<file path="config.mk">
export PLATFORM = ihp-sg13g2
export DESIGN_NAME = load_store_unit
export DESIGN_NICKNAME = d
export VERILOG_FILES = /design/src/rtl/load_store_unit_pkg.sv /design/src/rtl/load_store_unit_extend.sv /design/src/rtl/load_store_unit.sv
export SDC_FILE = /design/constraint.sdc
export NUM_CORES = 1
export LEC_CHECK = 0
export BUFFER_PORTS_ARGS = -buffer_cell sg13g2_buf_1
export CORE_AREA = 25 25 238 241
export DETAILED_ROUTE_END_ITERATION = 6
export DIE_AREA = 0 0 263 266
export GPL_TIMING_DRIVEN = 0
export SYNTH_ARGS = -nofsm -noshare
export SYNTH_HDL_FRONTEND = slang
export SYNTH_HIERARCHICAL = 1
export SYNTH_SLANG_ARGS = --single-unit
</file>
<file path="constraint.sdc">
create_clock -name clk -period 1.95 [get_ports clk]
set_input_delay 0 -clock clk [delete_from_list [all_inputs] [get_ports clk]]
set_output_delay 0 -clock clk [all_outputs]
set_load 0.01 [all_outputs]
</file>
<file path="src/rtl/load_store_unit_pkg.sv">
// Shared definitions for the load/store unit: FSM state encoding, access
// size codes (funct3[1:0]) and the alignment helper used at accept time.
package load_store_unit_pkg;

  typedef enum logic [1:0] {
    LSU_IDLE,
    LSU_ISSUE,
    LSU_WAIT,
    LSU_RESP
  } lsu_state_t;

  localparam logic [1:0] LSU_B = 2'b00;
  localparam logic [1:0] LSU_H = 2'b01;
  localparam logic [1:0] LSU_W = 2'b10;

  // Half-words need ea[0] clear, words need ea[1:0] clear; bytes are always aligned.
  function automatic logic lsu_misaligned(input logic [1:0] oplen, input logic [1:0] ea_lo);
    case (oplen)
      LSU_H:   return ea_lo[0];
      LSU_W:   return (ea_lo != 2'b00);
      default: return 1'b0;
    endcase
  endfunction

endpackage

</file>
<file path="src/rtl/load_store_unit_extend.sv">
// lsu_extend: combinational load-data extension.
//   i_funct3     [1:0] size (byte/half/word), [2] unsigned
//   i_mem_result raw read word from the controller
//   o_data       byte/half from the low lane, sign- or zero-extended; word passed through
module lsu_extend
  import load_store_unit_pkg::*;
(
  input  logic [2:0]  i_funct3,
  input  logic [31:0] i_mem_result,
  output logic [31:0] o_data
);

  logic w_sign_b;
  logic w_sign_h;

  assign w_sign_b = ~i_funct3[2] & i_mem_result[7];
  assign w_sign_h = ~i_funct3[2] & i_mem_result[15];

  always_comb begin
    o_data = i_mem_result;
    case (i_funct3[1:0])
      LSU_B:   o_data = {{24{w_sign_b}}, i_mem_result[7:0]};
      LSU_H:   o_data = {{16{w_sign_h}}, i_mem_result[15:0]};
      default: o_data = i_mem_result;
    endcase
  end

endmodule

</file>
<file path="src/rtl/load_store_unit.sv">
// load_store_unit: RV32I load/store execution between the execute stage and
// the sdramController data port. One access in flight.
//   req_*  : accept-side handshake (req_valid/req_ready), operands and rd tag
//   resp_* : one-cycle resp_valid pulse with extended data, rd tag and fault
//   mem_*  : enable/valid handshake with the controller
// Faults (misaligned, out of range, illegal size, timeout) respond without
// data; accept-time faults never start a memory cycle.
module load_store_unit
  import load_store_unit_pkg::*;
#(
  parameter int unsigned ADDR_W      = 25,
  parameter int unsigned TIMEOUT_CYC = 1023
) (
  input  logic              clk,
  input  logic              rst_n,
  input  logic              req_valid,
  output logic              req_ready,
  input  logic              req_rw,
  input  logic [2:0]        req_funct3,
  input  logic [31:0]       req_base,
  input  logic [31:0]       req_imm,
  input  logic [31:0]       req_wdata,
  input  logic [4:0]        req_rd,
  output logic              resp_valid,
  output logic [31:0]       resp_data,
  output logic [4:0]        resp_rd,
  output logic              resp_fault,
  output logic              mem_enable,
  input  logic              mem_valid,
  output logic              mem_rw,
  output logic [1:0]        mem_oplen,
  output logic              mem_unsigned,
  output logic [ADDR_W-1:0] mem_addr,
  output logic [31:0]       mem_wdata,
  input  logic [31:0]       mem_result
);

  localparam int unsigned      TMO_W     = $clog2(TIMEOUT_CYC + 1);
  localparam logic [TMO_W-1:0] TMO_LIMIT = TMO_W'(TIMEOUT_CYC);

  lsu_state_t        r_state;
  logic [TMO_W-1:0]  r_tmo;
  logic              r_rw;
  logic [2:0]        r_funct3;
  logic [4:0]        r_rd;

  logic              r_resp_valid;
  logic [31:0]       r_resp_data;
  logic [4:0]        r_resp_rd;
  logic              r_resp_fault;
  logic              r_mem_enable;
  logic              r_mem_rw;
  logic [1:0]        r_mem_oplen;
  logic [ADDR_W-1:0] r_mem_addr;
  logic [31:0]       r_mem_wdata;

  logic [31:0]       w_ea;
  logic              w_fault;
  logic [31:0]       w_ext;
  logic [TMO_W-1:0]  w_tmo_inc;
  logic              w_tmo_hit;

  assign w_ea = req_base + req_imm;

  always_comb begin
    w_fault = (req_funct3[1:0] == 2'b11)
           || lsu_misaligned(req_funct3[1:0], w_ea[1:0])
           || ((w_ea >> ADDR_W) != '0);
  end

  // The counter is cleared on entering ISSUE and carries into WAIT, so the
  // bound covers the whole memory cycle rather than each phase separately.
  assign w_tmo_inc = r_tmo + 1'b1;
  assign w_tmo_hit = (w_tmo_inc == TMO_LIMIT);

  lsu_extend u_extend (
    .i_funct3     (r_funct3),
    .i_mem_result (mem_result),
    .o_data       (w_ext)
  );

  always_ff @(posedge clk or negedge rst_n) begin
    if (!rst_n) begin
      r_state      <= LSU_IDLE;
      r_tmo        <= '0;
      r_rw         <= 1'b0;
      r_funct3     <= '0;
      r_rd         <= '0;
      r_resp_valid <= 1'b0;
      r_resp_data  <= '0;
      r_resp_rd    <= '0;
      r_resp_fault <= 1'b0;
      r_mem_enable <= 1'b0;
      r_mem_rw     <= 1'b0;
      r_mem_oplen  <= '0;
      r_mem_addr   <= '0;
      r_mem_wdata  <= '0;
    end else begin
      r_resp_valid <= 1'b0;
      case (r_state)
        LSU_IDLE: begin
          if (req_valid) begin
            r_rw     <= req_rw;
            r_funct3 <= req_funct3;
            r_rd     <= req_rd;
            if (w_fault) begin
              r_state      <= LSU_RESP;
              r_resp_valid <= 1'b1;
              r_resp_data  <= '0;
              r_resp_rd    <= req_rd;
              r_resp_fault <= 1'b1;
            end else begin
              r_state      <= LSU_ISSUE;
              r_tmo        <= '0;
              r_mem_enable <= 1'b1;
              r_mem_rw     <= req_rw;
              r_mem_oplen  <= req_funct3[1:0];
              r_mem_addr   <= w_ea[ADDR_W-1:0];
              r_mem_wdata  <= req_wdata;
            end
          end
        end
        LSU_ISSUE: begin
          if (!mem_valid) begin
            r_mem_enable <= 1'b0;
            r_state      <= LSU_WAIT;
          end else if (w_tmo_hit) begin
            r_mem_enable <= 1'b0;
            r_state      <= LSU_RESP;
            r_resp_valid <= 1'b1;
            r_resp_data  <= '0;
            r_resp_rd    <= r_rd;
            r_resp_fault <= 1'b1;
          end else begin
            r_tmo <= w_tmo_inc;
          end
        end
        LSU_WAIT: begin
          if (mem_valid) begin
            r_state      <= LSU_RESP;
            r_resp_valid <= 1'b1;
            r_resp_data  <= r_rw ? '0 : w_ext;
            r_resp_rd    <= r_rd;
            r_resp_fault <= 1'b0;
          end else if (w_tmo_hit) begin
            r_state      <= LSU_RESP;
            r_resp_valid <= 1'b1;
            r_resp_data  <= '0;
            r_resp_rd    <= r_rd;
            r_resp_fault <= 1'b1;
          end else begin
            r_tmo <= w_tmo_inc;
          end
        end
        LSU_RESP: begin
          r_state <= LSU_IDLE;
        end
        default: r_state <= LSU_IDLE;
      endcase
    end
  end

  assign req_ready    = (r_state == LSU_IDLE);
  assign resp_valid   = r_resp_valid;
  assign resp_data    = r_resp_data;
  assign resp_rd      = r_resp_rd;
  assign resp_fault   = r_resp_fault;
  assign mem_enable   = r_mem_enable;
  assign mem_rw       = r_mem_rw;
  assign mem_oplen    = r_mem_oplen;
  assign mem_unsigned = 1'b1;
  assign mem_addr     = r_mem_addr;
  assign mem_wdata    = r_mem_wdata;

endmodule

</file>
=== Yosys cells after proc, flatten, opt, wreduce, memory -nomap -nowiden ===
Cells that the tools add are included.

* Register bits after elaboration: 121
* Input port bits: 141
* Output and inout bits: 102
* Word-level logic and storage cells: 91

* $add $sub $neg: 2
* Equal/unequal tests: 14
* Multiplexer cells: 44
* Bitwise gates (word level): 4
* Reductions and logical operators: 13

{| class="wikitable"
|+ Operator list
! cell !! count
|-
| $mux 32 || 6
|-
| $pmux 32 s3 || 1
|-
| $pmux 32 s2 || 1
|-
| $mux 10 || 5
|-
| $add 32x32->32 || 1
|-
| $reduce_bool 32->1 || 1
|-
| $pmux 10 s3 || 1
|-
| $mux 5 || 5
|-
| $pmux 5 s3 || 1
|-
| $mux 1 || 14
|-
| $add 10x1->10 const B || 1
|-
| $eq 10x10->1 const B || 1
|-
| $mux 2 || 5
|-
| $eq 2x2->1 const B || 4
|-
| $ne 2x2->1 const B || 4
|-
| $pmux 2 s4 || 1
|-
| $reduce_and 4->1 || 2
|-
| $eq 2x1->1 const B || 3
|-
| $pmux 1 s3 || 2
|-
| $reduce_and 5->1 || 1
|-
| $logic_not 2->1 || 2
|-
| $pmux 1 s2 || 2
|-
| $reduce_bool 2->1 || 2
|-
| $ne 3x3->1 const B || 1
|-
| 7 further kinds || 10
|}

=== Longest topological paths before layout ===
Gate-level depths: netlist of the first run.

* Word-level depth: 8
* Gate-level depth with buffers: 15
* Depth with buffers taken out: 11

=== Cells and area by module ===
Netlist of the first run, hierarchy kept.

{| class="wikitable"
|+ By module, submodules not included
! module !! times used !! cells each !! area each (um^2) !! sequential area each (um^2)
|-
| load_store_unit || 1 || 725 || 12,315.5 || 5,927.6
|-
| lsu_extend || 1 || 56 || 673.1 || 0.0
|}

=== Least setup slack after synthesis of the first run ===
No wires, ideal clock.

* Path kind: in2reg
* Start point: input req_base[9]
* End point: register r_mem_wdata[10], in the netlist mem_wdata[10]
* Library setup time: 0.122 ns
* Data arrival time: 1.764 ns
* Required time: 1.828 ns
* Setup slack: 0.065 ns
* Cell stages on the path: 14
* Buffers on the path: 4
* Cell sequence: buf_1 a21oi_1 a221oi_1 nand4_1 nor3_1 o21ai_1 nand2_2 mux2_1 a221oi_1 and4_1 buf_8 buf_16 buf_16 mux2_1

* Cells in the longest elaborated chain, start to end: 5

{| class="wikitable"
|+ Ends and longest elaborated chain
! what !! RTL line !! source
|-
| start: declaration || load_store_unit.sv:20 || <nowiki>input logic [31:0] req_base,</nowiki>
|-
| $add 32x32->32 || load_store_unit.sv:63 || <nowiki>assign w_ea = req_base + req_imm;</nowiki>
|-
| $reduce_bool 32->1 || load_store_unit.sv:68 || <nowiki>|| ((w_ea >> ADDR_W) != '0);</nowiki>
|-
| $logic_or 1x1->1 || load_store_unit.sv:68 ||
|-
| $not 1->1 (no line) || - ||
|-
| $reduce_and 3->1 (no line) || - ||
|-
| end signal: assignment || load_store_unit.sv:119 || <nowiki>r_mem_wdata <= req_wdata;</nowiki>
|-
| end: declaration || load_store_unit.sv:55 || <nowiki>logic [31:0] r_mem_wdata;</nowiki>
|}

No other way between the ends.
A chain may end at the register's enable or synchronous reset.

=== Final worst setup path of the first run ===
* Start point: input req_imm[15]
* End point: register r_resp_data[0], in the netlist resp_data[0]

* Cells in the longest elaborated chain, start to end: 5

{| class="wikitable"
|+ Ends and longest elaborated chain
! what !! RTL line !! source
|-
| start: declaration || load_store_unit.sv:21 || <nowiki>input logic [31:0] req_imm,</nowiki>
|-
| $add 32x32->32 || load_store_unit.sv:63 ||
|-
| $reduce_bool 32->1 || load_store_unit.sv:68 ||
|-
| $logic_or 1x1->1 || load_store_unit.sv:68 ||
|-
| $ne 2x1->1 (no line) || - ||
|-
| $reduce_and 4->1 (no line) || - ||
|-
| end signal: assignment || load_store_unit.sv:142 || <nowiki>r_resp_data <= r_rw ? '0 : w_ext;</nowiki>
|-
| end: declaration || load_store_unit.sv:48 || <nowiki>logic [31:0] r_resp_data;</nowiki>
|}

No other way between the ends.

==> impl_metrics.ini, run 1 <==
[run_status]
status = finished with violations
violations = max-fanout violations

[final_layout]
num_antenna_cells = 0
fillers = 2738
register_area_sq_um = 5930
syn_to_final_growth_pct = 45.4
mostFrequentLayoutCells = buf_1, dfrbpq_1, dlygate4sd3_1
layout-drive-gt1-share_pct = 9.25
stdcell_area_sq_um = 18900
layoutNonFillerInstCount = 1243
final_nets = 1379
multi_input_area_sq_um = 6140
finish.utilization_pct = 42.0
final_common_cell = buf_1

[pwr]
leakagePower_nw = 1780
powerDensity_nw_per_um2 = 555
ir_drop_uv = 8570

[yosys]
syn_area_per_cell_sq_um = 16.6
synth_comb_area_leader = simple AND/OR/NAND/NOR gates
synthXorXnorAreaFrac_pct = 6.15
synth_fp_nets = 922
synth_cell_types = 34
synth_compound_area_share_pct = 14.7
syn_area_sq_um = 13000
ys_ff_latch = 121
netlist_instances = 781
yosysWarnings = 4
ys_seq_area_share_pct = 45.6
yosys.area_share.simple_pct = 15.5
synth_ff_type = dfrbpq_1
synthMuxAreaShare_pct = 10.2

[placement]
dp.final_hpwl_mm = 28.7
placed_cell_area_sq_um = 14900
placed_cells_incl_taps = 1044
portBuffers = 220
gp_congestion = 0.592

[clock_network]
clk_pin_slew_ns = 0.02
tritoncts = done
numCtsBuffers = 49
htreeDepth = 5
root_buffer = buf_8
clk_latency_ns = 0.37
cts_buffer_depth = 3
cts_sinks = 121

[setup_path]
critPathKind = in -> reg
setup.worst_path.start_class = primary input
slowest_delay_ns = 0.21
cp.required_ns = 2.18
cp_cell_sequence = buf_2 -> a22oi_1 -> nand2b_1 -> a221oi_1 -> nor3_2 -> a221oi_1 -> buf_2 -> a21oi_1 -> or2_1 -> a221oi_1 -> buf_1 -> and2_1 -> o21ai_1 -> buf_4 -> buf_16 -> buf_16 -> buf_16 -> o21ai_1
crit_path_top_delay_cell = a221oi_1
arrival_ns = 2.07
worstSetupEndpointType = register
crit_fanout = 8

[sta]
worstMarginPinSlew_ns = 0.415
period_needed_ns = 1.85
slew_headroom_pct = 83.4
setup-tns-final_ns = 0
drv_fanout = 1
max_freq_ghz = 0.542
fin_crit_sh_pct = 94.6
setup_viol = 0
clock_skew_ns = 0.00480
rsz0062_at_grt = true
final_hold_viol_count = 0
final_max_slew_viol_count = 0
timing.hold.ws_ns = 0.0138

[hold_path]
hold_class = in -> reg

[route]
vias = 7031
wirelength_mm = 38.1
wl_per_cell_um = 30.6
drtPass1Iterations = 4
detail-route-antenna-nets = 0
post-route-drc-count = 0
drtIter0Drc = 363
vias_per_cell = 5.66

[floorplan]
core_sq_um = 44900
dieArea_sq_um = 70000
die_height_um = 266
die_w_um = 263
start_util_pct = 28.9
boundaryPins = 243
tapCellCount = 0
row_count = 56

[global_routing]
grt_usage_pct = 7.06
grt_antenna_before_repair = 0
overflow = 0
grt_pass1_vias = 7363
grt_max_degree = 17
grt_first_pass_wirelength_mm = 55.0

[job]
max_cap_violations = 0
-- where the power goes --
part           switching [mW]  total, mW  internal (mW)
clock network            1.02       3.46           2.44
logic                    1.32       2.59           1.27
registers               0.220       4.44           4.22
total                    2.56       10.5           7.93
-- Yosys cell counts, drive strengths merged, types with 3 or more instances --
library cell	instances	area [sq um]
buf	51	711
nand2	79	577
or3	3	38.1
xnor2	38	552
nor4	8	87.1
mux2	73	1330
xor2	17	247
inv	54	294
nor3	15	136
a21o	33	419
dfrbpq	121	5930
nand3b	5	63.5
nand3	7	63.5
nor2b	3	27.2
a22oi	17	184
and3	4	50.8
nand2b	8	72.6
or2	12	109
o21ai	88	798
a21oi	38	345
a221oi	11	160
and2	37	336
nand4	3	32.7
nor2	53	396
-- cells by family (layout without fill, tap and decap cells) --
kind of cell | count (synthesis) | count (layout)
and+or+nand+nor | 239 | 239
AOI/OAI and AO/OA | 187 | 187
DFF | 121 | 121
buffers and inverters | 105 | 567
muxes | 73 | 73
xor gates and xnor gates | 55 | 55
other | 1 | 1
-- final timing paths --
path / startpoint / end / slack [ns] / cells past startpoint
max: req_imm[15] / resp_data[0] / 0.10 / 18
min: req_base[22] / mem_addr[23] / 0.01 / 4
max reg2reg: r_tmo[7] / resp_data[0] / 0.27 / 11
min reg2reg: resp_fault / resp_fault / 0.29 / 2
max in group asynchronous: rst_n / resp_data[7] / 1.28 / 4
min in group asynchronous: rst_n / mem_addr[20] / 0.22 / 2
-- worst max-delay path: cells and delay by family --
kind | cells | cell delay (ns)
buffers and inverters | 7 | 0.69
AOI/OAI and AO/OA | 7 | 1.00
and+or+nand+nor | 4 | 0.38
-- flip-flops by register name, summed over array words and instances (netlist names) --
register    count
mem_wdata      32
resp_data      32
mem_addr       25
r_tmo          10
r_rd            5
resp_rd         5
r_funct3        3
mem_oplen       2
r_state         2
mem_enable      1
mem_rw          1
r_rw            1
resp_fault      1
resp_valid      1
-- repair_timing --
item | CTS | global route
pin swaps | 18 | 24
hold buffers | 92 | 2
setup buffers | 32 | 25
endpoints found under the hold margin | 92 | 1
setup endpoints to repair | 105 | 94
resized for setup | 25 | 46
-- metrics by stage --
stage                     power [mW]  setup slack, ns
after floorplan                 5.85           0.0647
after global placement          6.58            -1.38
after detailed placement        6.67            -1.29
after CTS                       10.4          0.00213
after global routing            11.0          -0.0752
final                           10.5            0.105
-- final cells by class --
type	count	area share [%]
tie cells	1	0.0384
flip-flops and latches	121	31.4
clock buffers	49	7.97
clock inverters	7	0.202
plain buffers	51	4.27
multi-input cells	554	32.5
repair buffers	406	22.1
inverters	54	1.56
-- routing by layer --
layer   up-vias  track usage, %  wire [um]
Metal5        -               0          0
Metal1     3656               -          -
Metal3       86            12.0      18100
Metal4        0               0        505
Metal2     3289            16.7      19400
Note: power is estimated with default switching activity, not from simulation.
==> run 2, diff against run 1 <==
Settings changed: CELL_PAD_IN_SITES_DETAIL_PLACEMENT set to 1, CELL_PAD_IN_SITES_GLOBAL_PLACEMENT set to 1, CORE_AREA 25 25 238 241 to 25 25 234 237, DIE_AREA 0 0 263 266 to 0 0 259 262, PLACE_DENSITY_LB_ADDON set to 0.1, SYNTH_HIERARCHICAL 1 to unset.
==> run 2 against run 1 <==
The run ends with max-fanout violations, negative setup slack unresolved. Via count decreased by 2.1%. Setup slack got worse by 0.17 ns. Synthesized cell count decreased by 2.6%.
==> impl_metrics.ini, run 2 <==
[run_status]
status = finished with violations
violations = max-fanout violations, negative setup slack

[pwr]
combinationalPowerShare_pct = 22.3
clock_power_share_pct = 34.6
leakagePower_nw = 1590
power_mw = 10.0
ir_drop_uv = 9770
p_seq_share_pct = 43.1
p_sw_share_pct = 23.6
powerDensity_nw_per_um2 = 537
switching_power_mw = 2.36
intPower_mw = 7.64

[sta]
fin_crit_sh_pct = 103
timing.hold.ws_ns = 0.0234
setup_viol = 66
fin_ws_ns = -0.0605
rsz0062_at_grt = true
worstMarginPinSlew_ns = 0.320
period_needed_ns = 2.01
clock_skew_ns = 0.0170
slew_headroom_pct = 87.2
final_max_slew_viol_count = 0
max_freq_ghz = 0.497
final_hold_viol_count = 0
drv_fanout = 1

[yosys]
netlist.area_leader.share_pct = 47.4
netlist_instances = 761
yosys.area.top_type = dfrbpq_1
synth_top_cells_by_area = dfrbpq_1, mux2_1, o21ai_1, a21oi_1, nand2_1
yosysMostFrequentCell = dfrbpq_1
synthTopCellsByCount = dfrbpq_1, nand2_1, o21ai_1
yosysWarnings = 1
synth_fp_nets = 902
ys_ff_latch = 121
syn_area_per_cell_sq_um = 16.4
synth_cell_types = 35
syn_area_sq_um = 12500
ys_seq_area_share_pct = 47.4
synth_ff_type = dfrbpq_1

[floorplan]
die_w_um = 259
boundaryPins = 243
dieArea_sq_um = 67900
start_util_pct = 28.8
die_height_um = 262
tapCellCount = 0
core_sq_um = 43300
row_count = 55

[final_layout]
layout-drive-gt1-share_pct = 9.59
final_nets = 1356
stdcell_area_sq_um = 18600
fillers = 2980
syn_to_final_growth_pct = 49.1
mostFrequentLayoutCells = buf_1, dfrbpq_1, dlygate4sd3_1
num_antenna_cells = 0
finish.utilization_pct = 43.0
final_common_cell = buf_1

[clock_network]
tritoncts = done
numCtsBuffers = 49
cts_sinks = 121
htreeDepth = 5
clk_latency_ns = 0.37
cts_buffer_depth = 3
clk_pin_slew_ns = 0.03
root_buffer = buf_8

[route]
post-route-drc-count = 0
vias_per_cell = 5.64
drtIter0Drc = 274
vias = 6884
wl_per_cell_um = 31.5
detail-route-antenna-nets = 0
wirelength_mm = 38.5
drtPass1Iterations = 6

[setup_path]
r2r-end = mem_addr[8]
arrival_ns = 2.24
reg2reg_from = r_state[0]
rrSetupSlack_ns = 0.08
cp_cell_sequence = buf_16 -> a22oi_1 -> nor2_2 -> a221oi_1 -> buf_2 -> nand3_1 -> nand4_1 -> buf_2 -> nand3_1 -> buf_4 -> a21o_1 -> mux2_1 -> a221oi_1 -> buf_1 -> buf_2 -> nand2_2 -> a21oi_2 -> buf_8 -> inv_8 -> buf_8 -> buf_16 -> o21ai_1
critPathKind = in -> reg
crit_path_top_delay_cell = a221oi_1
critical_path.most_common_cell = buf_2
worstSetupEndpointType = register
endpoint = resp_data[1]
setup.worst_path.start_class = primary input
reg2regPathDepth = 12
slowest_delay_ns = 0.20
crit_fanout = 8
cp.required_ns = 2.18
critPathLaunch = req_base[0]

[hold_path]
whs_path_depth = 5
hold_class = in -> reg

[placement]
gp_congestion = 0.546
placed_cell_area_sq_um = 14500
portBuffers = 232
dp.final_hpwl_mm = 28.9
post-place-ws_ns = -1.17

[global_routing]
grt_max_degree = 17
grt_first_pass_wirelength_mm = 56.5
grt_pass1_vias = 7691
grt_antenna_before_repair = 0
grt_usage_pct = 7.39
overflow = 0

[job]
max_cap_violations = 0
-- run 2: layout make-up --
type	count	area, sq um	area share (%)
clock inverters	7	38.1	0.204
tie cells	1	7.26	0.0390
flip-flops and latches	121	5930	31.8
repair buffers	403	4400	23.6
clock buffers	49	1500	8.07
inverters	43	247	1.32
multi-input cells	554	5900	31.7
plain buffers	42	608	3.26
-- run 2: power groups by stage --
stage | Clock (mW) | Combinational [mW] | Sequential, mW
after floorplan | 0 | 1.12 | 4.38
after global placement | 0 | 1.88 | 4.35
after detailed placement | 0 | 1.94 | 4.33
after CTS | 3.53 | 2.23 | 4.31
after global routing | 3.66 | 2.47 | 4.35
final | 3.46 | 2.23 | 4.31
-- run 2: worst min-delay path by stage --
stage,slack [ns],end,start
2_1_floorplan,0.1,mem_addr[0],rst_n
3_3_place_gp,0.16,resp_data[0],mem_result[0]
3_5_place_dp,0.16,resp_data[2],mem_result[2]
4_1_cts,0.001,mem_addr[8],req_imm[8]
5_1_grt,0.03,mem_addr[22],req_imm[22]
6_report,0.02,mem_addr[11],req_imm[10]
-- run 2: logic make-up (layout without fill, tap and decap cells) --
kind of cell / after synthesis / in the layout / synth area share (%)
other: 1 / 1 / 0.0581
DFF: 121 / 121 / 47.4
AOI/OAI and AO/OA: 218 / 218 / 17.8
muxes: 49 / 49 / 7.12
buffers and inverters: 85 / 544 / 5.79
xor gates and xnor gates: 54 / 54 / 6.27
and+or+nand+nor: 233 / 233 / 15.5
-- run 2: metal layers --
metal	up-vias	track usage, %	wire length [um]
Metal4	0	0	350
Metal3	50	12.2	17600
Metal5	-	0	0
Metal2	3205	17.9	20500
Metal1	3629	-	-
-- run 2: repair_timing --
item,CTS,global route
endpoints found under the hold margin,100,0
pin swaps,30,13
hold buffers,102,0
setup endpoints to repair,110,107
gates resized for setup,73,18
setup buffers,20,6
-- run 2: stage by stage --
| step | instances | TNS [ns] |
|---|---|---|
| after global routing | 1220 | -20.98 |
| after floorplan | 761 | 0 |
| after detailed placement | 1037 | -90.26 |
| after CTS | 1215 | -0.328 |
| final | 1220 | -1.49 |
| after global placement | 993 | -238.99 |
-- run 2: worst max-delay path, delay by kind of cell --
kind            cells  cell delay [ns]
buf+inv            10             0.86
compound gates      6             0.78
simple gates        5             0.45
mux                 1             0.13
==> run 3, diff against run 2 <==
--- a/config.mk
+++ b/config.mk
@@ -7,2 +7,3 @@
 export LEC_CHECK = 0
+export ABC_AREA = 0
 export BUFFER_PORTS_ARGS = -buffer_cell sg13g2_buf_1
==> constraint.sdc (replaced) <==
create_clock -name clk -period 1.95 [get_ports clk]
set_input_delay 0.195 -clock clk [delete_from_list [all_inputs] [get_ports clk]]
set_output_delay 0.195 -clock clk [all_outputs]
set_load 0.01 [all_outputs]
==> run 3 against run 2 <==
The flow still finishes with violations (max-fanout violations, negative setup slack). Cell count shrank 3.0%. Via count shrank 3.2%. Fmax shrank 5.9%. Non-clock buffer count shrank 37. Clock power is essentially flat. Setup slack lost 0.13 ns. Routed wire length shrank 2.6%. Register-to-register slack lost 0.05 ns. Critical path depth shrank 3. Sequential power is essentially flat. Highest routed layer unchanged.
==> impl_metrics.ini, run 3 (synthesis results as in run 2) <==
[pwr]
switching_power_mw = 2.41
p_sw_share_pct = 23.7
clock_power_share_pct = 34.1
intPower_mw = 7.75
ir_drop_uv = 5940
leakagePower_nw = 1610
powerDensity_nw_per_um2 = 559
p_seq_share_pct = 42.4
combinationalPowerShare_pct = 23.5

[floorplan]
core_sq_um = 43300
dieArea_sq_um = 67900
die_w_um = 259
boundaryPins = 243
tapCellCount = 0
row_count = 55
start_util_pct = 28.8
die_height_um = 262

[sta]
fin_crit_sh_pct = 110
setup-tns-final_ns = -13.05
fin_ws_ns = -0.186
final_max_slew_viol_count = 0
rsz0062_at_grt = true
final_hold_viol_count = 0
timing.hold.ws_ns = 0.0204
max_freq_ghz = 0.468
slew_headroom_pct = 87.2
setup_viol = 109
drv_fanout = 1
clock_skew_ns = 0.0125
period_needed_ns = 2.14
worstMarginPinSlew_ns = 0.322

[setup_path]
worstSetupEndpointType = register
reg2reg_from = r_state[0]
setup.worst_path.start_class = primary input
r2r-end = mem_rw
rrSetupSlack_ns = 0.03
reg2regPathDepth = 12
arrival_ns = 2.38
crit_fanout = 6
critPathKind = in -> reg
cp.required_ns = 2.19

[global_routing]
grt_usage_pct = 7.19
grt_antenna_before_repair = 0
overflow = 0
grt_first_pass_wirelength_mm = 54.8
grt_pass1_vias = 7391
grt_max_degree = 17

[final_layout]
mostFrequentLayoutCells = buf_1, dfrbpq_1, nand2_1
syn_to_final_growth_pct = 45.5
final_common_cell = buf_1
fillers = 3024
num_antenna_cells = 0
layout-drive-gt1-share_pct = 12.1
finish.utilization_pct = 42.0
stdcell_area_sq_um = 18200
multi_input_area_sq_um = 5960
register_area_sq_um = 5930
layoutNonFillerInstCount = 1183
final_nets = 1319

[route]
detail-route-antenna-nets = 0
drtIter0Drc = 302
vias_per_cell = 5.64
wl_per_cell_um = 31.7
vias = 6667
wirelength_mm = 37.5
post-route-drc-count = 0
drtPass1Iterations = 4

[hold_path]
hold_class = in -> reg
hp-start = req_wdata[11]
whs_path_depth = 2
whs_endpoint = mem_wdata[11]

[placement]
placed_cells_incl_taps = 1039
placed_cell_area_sq_um = 14600
portBuffers = 232
gp_congestion = 0.545
dp.final_hpwl_mm = 29.1

[clock_network]
clk_pin_slew_ns = 0.02
numCtsBuffers = 49
htreeDepth = 5
cts_buffer_depth = 3
tritoncts = done
cts_sinks = 121
clk_latency_ns = 0.37
root_buffer = buf_8

[run_status]
violations = max-fanout violations, negative setup slack
status = finished with violations

[job]
max_cap_violations = 0
[run 3: cell count changes in the layout (fill, tap and decap cells not counted), moves of 3 or more]
| cell | previous run | this run |
|---|---|---|
| dlygate4sd3_1 | 102 | 34 |
| buf_1 | 300 | 316 |
| buf_16 | 28 | 37 |
| a21oi_1 | 69 | 64 |
| a21oi_2 | 5 | 10 |
| buf_2 | 6 | 10 |
| nor2_1 | 51 | 48 |
| nor2_2 | 11 | 14 |
[run 3: layout make-up]
type                    count  area share [%]
plain buffers              42            4.14
clock buffers              49            8.28
clock inverters             7           0.210
inverters                  43            1.37
multi-input cells         554            32.8
flip-flops and latches    121            32.6
tie cells                   1          0.0399
repair buffers            366            20.6
[run 3: power by group through the flow]
stage / Sequential [mW] / Clock (mW) / Combinational, mW
floorplan: 4.38 / 0 / 1.14
global placement: 4.36 / 0 / 1.91
detailed placement: 4.33 / 0 / 1.98
CTS: 4.31 / 3.53 / 2.40
global route: 4.35 / 3.67 / 2.64
finish: 4.31 / 3.47 / 2.39
[run 3: worst max-delay path, stage by stage]
cell	delay, ns
buf_16	0.06
a22oi_1	0.11
nor2_2	0.07
a221oi_1	0.21
a21o_1	0.17
a21o_1	0.12
nand3_1	0.08
buf_4	0.10
a221oi_1	0.19
o21ai_1	0.11
a221oi_1	0.16
buf_2	0.12
nand3_1	0.12
buf_8	0.13
buf_16	0.07
buf_16	0.08
buf_1	0.08
buf_8	0.08
mux2_1	0.12
[run 3: worst max-delay path by stage]
stage / start / end / slack (ns)
after CTS: req_base[0] / mem_addr[11] / -0.16
after global routing: req_imm[5] / mem_addr[11] / -0.37
final: req_base[0] / mem_rw / -0.19
after detailed placement: req_imm[0] / mem_addr[9] / -1.30
after floorplan: req_base[13] / resp_rd[2] / -0.10
after global placement: rst_n / mem_addr[11] / -1.71
[run 3: metal layers]
layer / vias up / share of wire [%] / wire length, um / track usage (%)
Metal4: 0 / 1.3 / 475 / 0
Metal1: 3552 / - / - / -
Metal5: - / 0 / 0 / 0
Metal2: 3081 / 53 / 19800 / 17.3
Metal3: 34 / 46 / 17200 / 11.9
[run 3: stage by stage]
step | setup slack, ns | total power [mW]
after detailed placement | -1.30 | 6.31
final | -0.186 | 10.2
after global routing | -0.369 | 10.7
after global placement | -1.71 | 6.26
after CTS | -0.162 | 10.2
after floorplan | -0.100 | 5.52
[run 3: repair_timing]
item,in CTS,in global routing
setup buffers,36,19
setup endpoints to repair,110,111
resized for setup,104,21
hold buffers,32,2
hold endpoints to repair,32,2
pin swaps,47,29
